===== config.mk =====
export PLATFORM = ihp-sg13g2
export DESIGN_NAME = mux5_in_1
export DESIGN_NICKNAME = d
export VERILOG_FILES = /design/src/rtl/mux5_in_1.sv
export SDC_FILE = /design/constraint.sdc
export NUM_CORES = 1
export LEC_CHECK = 0
export ABC_AREA = 1
export BUFFER_PORTS_ARGS = -buffer_cell sg13g2_buf_2
export CORE_AREA = 22 22 85 88
export CTS_CLUSTER_DIAMETER = 80
export DETAILED_ROUTE_END_ITERATION = 7
export DIE_AREA = 0 0 107 110
export HOLD_SLACK_MARGIN = 0.1
export PLACE_DENSITY = 0.67
export RECOVER_POWER = 25
export SKIP_CTS_REPAIR_TIMING = 1
export SYNTH_ARGS = -nofsm -noshare
export SYNTH_HDL_FRONTEND = slang
export SYNTH_SLANG_ARGS = --single-unit

===== constraint.sdc =====
create_clock -name i_clk -period 1.75 [get_ports i_clk]
set_input_delay 0.0875 -clock i_clk [delete_from_list [all_inputs] [get_ports i_clk]]
set_output_delay 0.0875 -clock i_clk [all_outputs]
set_load 0.005 [all_outputs]

===== src/rtl/mux5_in_1.sv =====
// ---------------------------------------------------------------------------
// mux5_in_1
//
// Registered 5-way selector/combiner for two unsigned operands. A 3-bit code
// picks one function of data_a/data_b. The result is captured on the rising
// edge of i_clk and driven on o_data, so the latency is exactly one clock.
//
//   code 0 : data_a
//   code 1 : data_b
//   code 2 : data_a + data_b   (WIDTH bits, carry dropped)
//   code 3 : data_a - data_b   (WIDTH bits, two's-complement wrap)
//   code 4 : data_a & data_b
//   code 5-7 : o_data keeps its previous value
//
// There is no handshake: every rising edge with i_reset low takes a new
// sample of i_cntr, data_a and data_b.
//
// Ports:
//   i_clk   in   1      clock, rising edge active
//   i_reset in   1      asynchronous active-high reset, clears o_data to 0
//   i_cntr  in   3      function select code
//   data_a  in   WIDTH  operand A
//   data_b  in   WIDTH  operand B
//   o_data  out  WIDTH  registered result
// ---------------------------------------------------------------------------
module mux5_in_1 #(
    parameter int WIDTH = 8
) (
    input  logic             i_clk,
    input  logic             i_reset,
    input  logic [2:0]       i_cntr,
    input  logic [WIDTH-1:0] data_a,
    input  logic [WIDTH-1:0] data_b,
    output logic [WIDTH-1:0] o_data
);

    logic [WIDTH-1:0] o_data_d;
    logic [WIDTH-1:0] o_data_q;

    // Next-state selection. Unused codes feed the current value back so the
    // register simply holds; this keeps o_data free of X after reset.
    always_comb begin
        o_data_d = o_data_q;
        case (i_cntr)
            3'd0:    o_data_d = data_a;
            3'd1:    o_data_d = data_b;
            3'd2:    o_data_d = data_a + data_b;
            3'd3:    o_data_d = data_a - data_b;
            3'd4:    o_data_d = data_a & data_b;
            default: o_data_d = o_data_q;
        endcase
    end

    // Reset takes priority over a coincident clock edge.
    always_ff @(posedge i_clk or posedge i_reset) begin
        if (i_reset) begin
            o_data_q <= '0;
        end else begin
            o_data_q <= o_data_d;
        end
    end

    // Output comes straight from the flop: no combinational input path.
    assign o_data = o_data_q;

endmodule


* Word-level counts from Yosys, hierarchy flattened
Cells that the tools add are included.
Operators by class: bitwise gates (word level) 1, multiplexer cells 1, reductions and logical operators 2, add/subtract/negate cells 2, equality and inequality tests 4
Operator list (count):
- case mux 8 bit (5 select lines) | 1
- adder 8 bit | 1
- AND 8 bit | 1
- subtractor 8 bit | 1
- == test 3 x 2 -> 1 bit (second input constant) | 2
- nonzero test 5 bit | 1
- == test 3 x 1 -> 1 bit (second input constant) | 1
- == test 3 bit (second input constant) | 1
- zero test 3 bit | 1
Storage, ports and cells: logic and storage cells 11, flip-flop bits (word level) 8, output and inout bits 8

* Depth between registers and ports, before layout
Gate-level depths: netlist of run 1.
depth in word-level cells 2, gate-level depth with buffers 19

* Least setup slack after synthesis of run 1
OpenSTA, ideal clock, no wires.
path type input-to-reg, start point input port i_cntr[2], end point register o_data_q[7], in the netlist o_data[7], arrival time 1.115 ns, buffers on the path 1, setup time 0.123 ns, setup slack 0.511 ns, required time 1.627 ns, cell stages on the path 16, path through inv_4 > nand3_1 > buf_4 > nand2_2 > xnor2_1 > xor2_1 > nand3_1 > nand2_2 > nand2_2 > nand2_2 > nand2_2 > nand2_2 > nand2_2 > nand3_1 > nand3_1 > a21oi_1
On the way: longest elaborated chain between the ends 2, elaborated cells on any way between the ends 7
Ends and longest elaborated chain:
- from (decl) | line 31 | input logic [2:0] i_cntr,
- == test 3 bit, or another cell as far along | line 44 | case (i_cntr)
- case mux 8 bit (5 select lines) / nonzero test 5 bit (equally long branches)
- to (signal assigned) | line 59 | o_data_q <= o_data_d;
- to (decl) | line 38 | logic [WIDTH-1:0] o_data_q;
Parallel ways exist; a longest one is shown, timed or not. A chain may end at the register's enable or synchronous reset.

* Worst setup path in the final report of run 1
Ends and elaborated chain as after synthesis.

==> results.cfg, run 1 <==
[status]
status = finished, final reports clean

[routing]
via_per_inst = 5.78
wl_um = 3470
drtAntennaViolNets = 0
drtIter0Drc = 43
drt_first_pass_iters = 4
wl_per_cell_um = 22.1
drc = 0
dr_total_vias = 908

[global_routing]
busiest_layer = Metal2
grt_overflow = 0
antenna_found_initial = 0
grt_max_degree = 9
grt_usage = 0.0418
metal2_usage = 0.109
grtUsagemetal4 = 0
first_global_vias = 897
grtUsagemetal3 = 0.0634
grt_pass1_wl_um = 5320

[pwr]
power_uw = 528
peakVddDrop_uv = 1760
p_per_area_nw_per_um2 = 294
leakagePower_uw = 0.147

[layout]
largest_reg_flops = 8
multiInputGateArea_um2 = 974
regArea_um2 = 392
drive_gt1_frac = 0.287
diodes = 0
fillers = 268
utilization = 0.445
nets = 180
area_growth_pct = 18.0

[sta]
tightest_slew_ns = 0.373
period_needed_ns = 1.42
skew_ns = 0
timing.fmax_mhz = 703
hold_slack_ns = 0.185
slew_headroom = 0.851
setup_tns_ns = 0
rsz0062_at_grt = no
final.setup.worst_slack_ns = 0.327
final_max_slew_viol_count = 0
fanout_violations = 0
fin_crit_sh = 0.813
setup_viol = 0
hold_viol_final = 0

[floorplanning]
chipHeight_um = 110
initial_core_util = 0.377
taps = 0
num_rows = 17
die_width_um = 107
coreArea_um2 = 4040
die_area_um2 = 11800
ios = 29

[hold_path]
hold_end = o_data[3]
hp-class = in2reg
min_from = data_b[3]
whs_path_depth = 3

[worst_setup_path]
cp-end-kind = flip-flop
path_cells = buf_2 > inv_4 > nand3_1 > nand2_2 > xnor2_1 > xor2_1 > nand3_1 > nand2_2 > nand2_2 > nand2_2 > nand2_2 > nand2_2 > nand2_2 > nand3_1 > nand3_1 > a21oi_1
slowest_delay_ns = 0.22
reg2reg_from = o_data[7]
arrival_ns = 1.45
crit_family = simple AND/OR/NAND/NOR gates
r2r_cells = 2
crit_type = in2reg
cpMostUsedCell = nand2_2
startpoint = i_cntr[2]
crit_buf_inv = 2
reg2reg_to = o_data[7]
required_ns = 1.78
rrSetupSlack_ns = 1.29
critical-path-slowest-cell = nand3_1
crit_fanout = 6
cp-start-kind = input pin

[cts]
cts_buffers = 3
cts_buffer_depth = 2
path_clk_slew_ns = 0.06
clock_latency_ns = 0.16
cts_root_buf = buf_2
clock-sinks = 8
tritoncts = done
htree_levels = 1

[synth]
ys_seq_area_frac = 0.257
yosysTopAreaCell = dfrbpq_1
synth_compound_area_frac = 0.282
syn_nets = 147
synthMuxAreaShare = 0
ys.flop_type = dfrbpq_1
synthXorXnorAreaFrac = 0.105
syn_inst = 126
synth_cell_type_count = 24
synth.avg_cell_area_um2 = 12.1
synth_comb_area_leader = compound AO/OA/AOI/OAI gates
synth_warnings = 1
ys_top_cells_by_area = dfrbpq_1, o21ai_1, inv_1, a221oi_1, xnor2_1
ys_ff_latch = 8
yosys.area_share.simple = 0.252
synth_top_area_share = 0.257
synthesis.area_um2 = 1520

[placement]
place_hpwl_um = 2850
routabilityCongestion = 0.485
pre_cts_ws_ns = 0.190
portBuffers = 28

[job]
drv_cap = 0
metal layers:
| layer | vias up | wire (um) |
|---|---|---|
| Metal5 | - | 0 |
| Metal4 | 0 | 86 |
| Metal3 | 17 | 1400 |
| Metal2 | 392 | 1980 |
| Metal1 | 499 | - |
cell usage in the layout, fill, tap and decap left out, types with 2 or more instances in the layout:
cell and n:
a21o_1 3, a21oi_1 6, a221oi_1 7, a22oi_1 7, buf_1 3, buf_2 31, dfrbpq_1 8, inv_1 19
inv_2 2, nand2_1 10, nand2_2 9, nand2b_1 7, nand3_1 8, nand3b_1 2, nor2_1 2, o21ai_1 16
xnor2_1 7, xor2_1 4
area by class of cell:
cell class,count,share of cell area
sequential,8,0.218
timing repair buffer,31,0.153
inverter,22,0.0716
clock buffer,3,0.0151
multi-input combinational,93,0.542
cell families (layout without fill, tap and decap cells):
| logic type | count (synthesis) | after routing |
|---|---|---|
| and+or+nand+nor | 42 | 42 |
| AOI/OAI and AO/OA | 40 | 40 |
| buffers and inverters | 25 | 56 |
| xor gates and xnor gates | 11 | 11 |
| DFF | 8 | 8 |
power by group:
| part | internal [uW] | switching [uW] | total, uW |
|---|---|---|---|
| Combinational | 75.6 | 93.7 | 169 |
| Clock | 34.0 | 42.9 | 77.1 |
| Sequential | 275 | 7.46 | 282 |
Yosys cell counts, types with 2 or more instances:
master / count
nand2_2: 9
inv_1: 19
nand2_1: 10
xor2_1: 4
xnor2_1: 7
inv_2: 2
a22oi_1: 7
buf_1: 2
dfrbpq_1: 8
nand3b_1: 2
nand2b_1: 7
a21o_1: 3
nor2_1: 2
a21oi_1: 6
nand3_1: 8
a221oi_1: 7
o21ai_1: 16
worst min-delay path: cells and delay by family:
family,cells,cell delay [ns]
compound gates,2,0.14
buf+inv,1,0.06
through the flow:
step,cells,cell area (um^2)
3_5_place_dp,154,1770
5_1_grt,157,1800
3_3_place_gp,154,1770
4_1_cts,157,1800
2_1_floorplan,126,1520
6_report,157,1800
worst max-delay path by stage:
stage	end	slack, ns	depth (start not counted)
detailed placement	o_data[7]	0.19	16
CTS	o_data[7]	0.34	16
global route	o_data[7]	0.21	17
finish	o_data[7]	0.33	16
floorplan	o_data[7]	0.51	16
global placement	o_data[7]	0.24	16
(Power assumes the default switching activity.)
==> inputs of run 2 (changes only) <==
PLACE_DENSITY = 0.7   (was 0.67)
clock period = 1.3 ns   (was 1.75 ns; I/O delays follow)
==> run 2 against run 1 <==
  * The flow now finishes with violations (negative setup slack)
  * Clock skew did not move
  * Non-clock buffer count grew 30
  * Clock-buffer cell count unchanged
  * Flip-flop and latch count unchanged
  * Sequential power grew 35%
  * Worst hold slack worse by 0.0099 ns
  * Combinational power is 64% higher
  * Register-to-register slack lost 0.45 ns
  * Critical path type unchanged
  * Critical endpoint unchanged
==> results.cfg, run 2 (synthesis gave the netlist of run 1 again) <==
[status]
status = finished, violations left
violations = negative setup slack

[pwr]
power_uw = 758
leakagePower_uw = 0.131
peakVddDrop_uv = 2160
p_per_area_nw_per_um2 = 365

[routing]
drtAntennaViolNets = 0
via_per_inst = 5.47
metal4_wirelength_um = 141
dr_total_vias = 1022
wl_metal2_um = 2180
wl_per_cell_um = 20.5
drtIter0Drc = 69
drt_first_pass_iters = 4
wl_metal3_um = 1520
wl_um = 3840
drc = 0

[floorplanning]
ios = 29
die_area_um2 = 11800
coreArea_um2 = 4040
chipHeight_um = 110
taps = 0
num_rows = 17
initial_core_util = 0.377
die_width_um = 107

[layout]
multiInputGateArea_um2 = 991
layout_commonest_cell = buf_2
area_growth_pct = 36.4
utilization = 0.515
regArea_um2 = 392
diodes = 0
final_cell_mix = buf_2, buf_1, inv_1
largest_reg_flops = 8
finalNonFillerCells = 187
fillers = 265
drive_gt1_frac = 0.273
nets = 210

[worst_setup_path]
crit_family = simple AND/OR/NAND/NOR gates
critical-path-slowest-cell = nand3_1
path_cells = buf_16 > inv_8 > nand3_1 > buf_2 > nand3_1 > nand3_1 > a21oi_2 > nand2_2 > nand3_1 > nand2_2 > nand2_2 > nand2_2 > nand2_2 > nand2_2 > nand2_2 > nand2_2 > nand2_2 > nand3_1 > a21oi_1
crit_type = in2reg
arrival_ns = 1.35
crit_fanout = 5
cp-end-kind = flip-flop
cp-start-kind = input pin
cpMostUsedCell = nand2_2
required_ns = 1.33
slowest_delay_ns = 0.14
crit_buf_inv = 3

[sta]
skew_ns = 0
period_needed_ns = 1.32
timing.fmax_mhz = 759
fin_crit_sh = 1.01
setup_viol = 2
slew_headroom = 0.906
rsz0062_at_grt = yes
final_max_slew_viol_count = 0
fanout_violations = 0
hold_viol_final = 0
final.setup.worst_slack_ns = -0.0176
tightest_slew_ns = 0.235

[cts]
clock_latency_ns = 0.15
cts_buffers = 3
cts_root_buf = buf_2
htree_levels = 1
clock-sinks = 8
tritoncts = done
cts_buffer_depth = 2
path_clk_slew_ns = 0.05

[global_routing]
grt_pass1_wl_um = 5880
grt_max_degree = 9
grt_usage = 0.0443
antenna_found_initial = 0
first_global_vias = 1047
grt_overflow = 0

[job]
drv_cap = 0

[placement]
place_hpwl_um = 3070
dp.cells = 183
portBuffers = 28
routabilityCongestion = 0.500

[hold_path]
hp-class = in2reg
==> run 2: final timing paths <==
check / end / cells after the start / start / slack, ns
setup / recovery: o_data[7] / 19 / i_cntr[2] / -0.02
hold / removal: o_data[1] / 3 / data_a[1] / 0.17
setup reg to reg: o_data[7] / 2 / o_data[7] / 0.84
hold reg to reg: o_data[5] / 2 / o_data[5] / 0.30
max in group asynchronous: o_data[1] / 2 / i_reset / 0.97
min in group asynchronous: o_data[4] / 2 / i_reset / 0.31
==> run 2: where the power goes <==
| part | total [uW] | internal, uW | switching (uW) |
|---|---|---|---|
| Clock | 99.2 | 45.7 | 53.4 |
| Sequential | 381 | 370 | 10.8 |
| Combinational | 278 | 133 | 145 |
==> run 2: layer usage <==
layer,global-route usage,up-vias,share of wire
Metal1,-,558,-
Metal2,0.118,439,0.57
Metal3,0.0653,25,0.40
Metal4,0,0,0.037
Metal5,0,-,0
==> run 2: tightest hold or removal path, stage by stage <==
cell and delay [ns]:
buf_2 0.06, a221oi_1 0.07, a22oi_1 0.07
==> run 2: layout make-up <==
cell class | count | share of cell area
multi-input combinational | 93 | 0.476
sequential | 8 | 0.188
clock buffer | 3 | 0.0131
inverter | 22 | 0.0654
timing repair buffer | 61 | 0.257
==> run 2: metrics by stage <==
stage / setup TNS, ns / setup slack, ns / instance area (um^2) / hold WS, ns
final: -0.0202 / -0.0176 / 2080 / 0.175
after global routing: -0.338 / -0.143 / 2080 / 0.172
after CTS: 0 / 0.0570 / 2010 / 0.168
after detailed placement: -0.235 / -0.119 / 1980 / 0.288
after global placement: -0.0790 / -0.0518 / 1980 / 0.283
after floorplan: 0 / 0.0838 / 1520 / 0.210
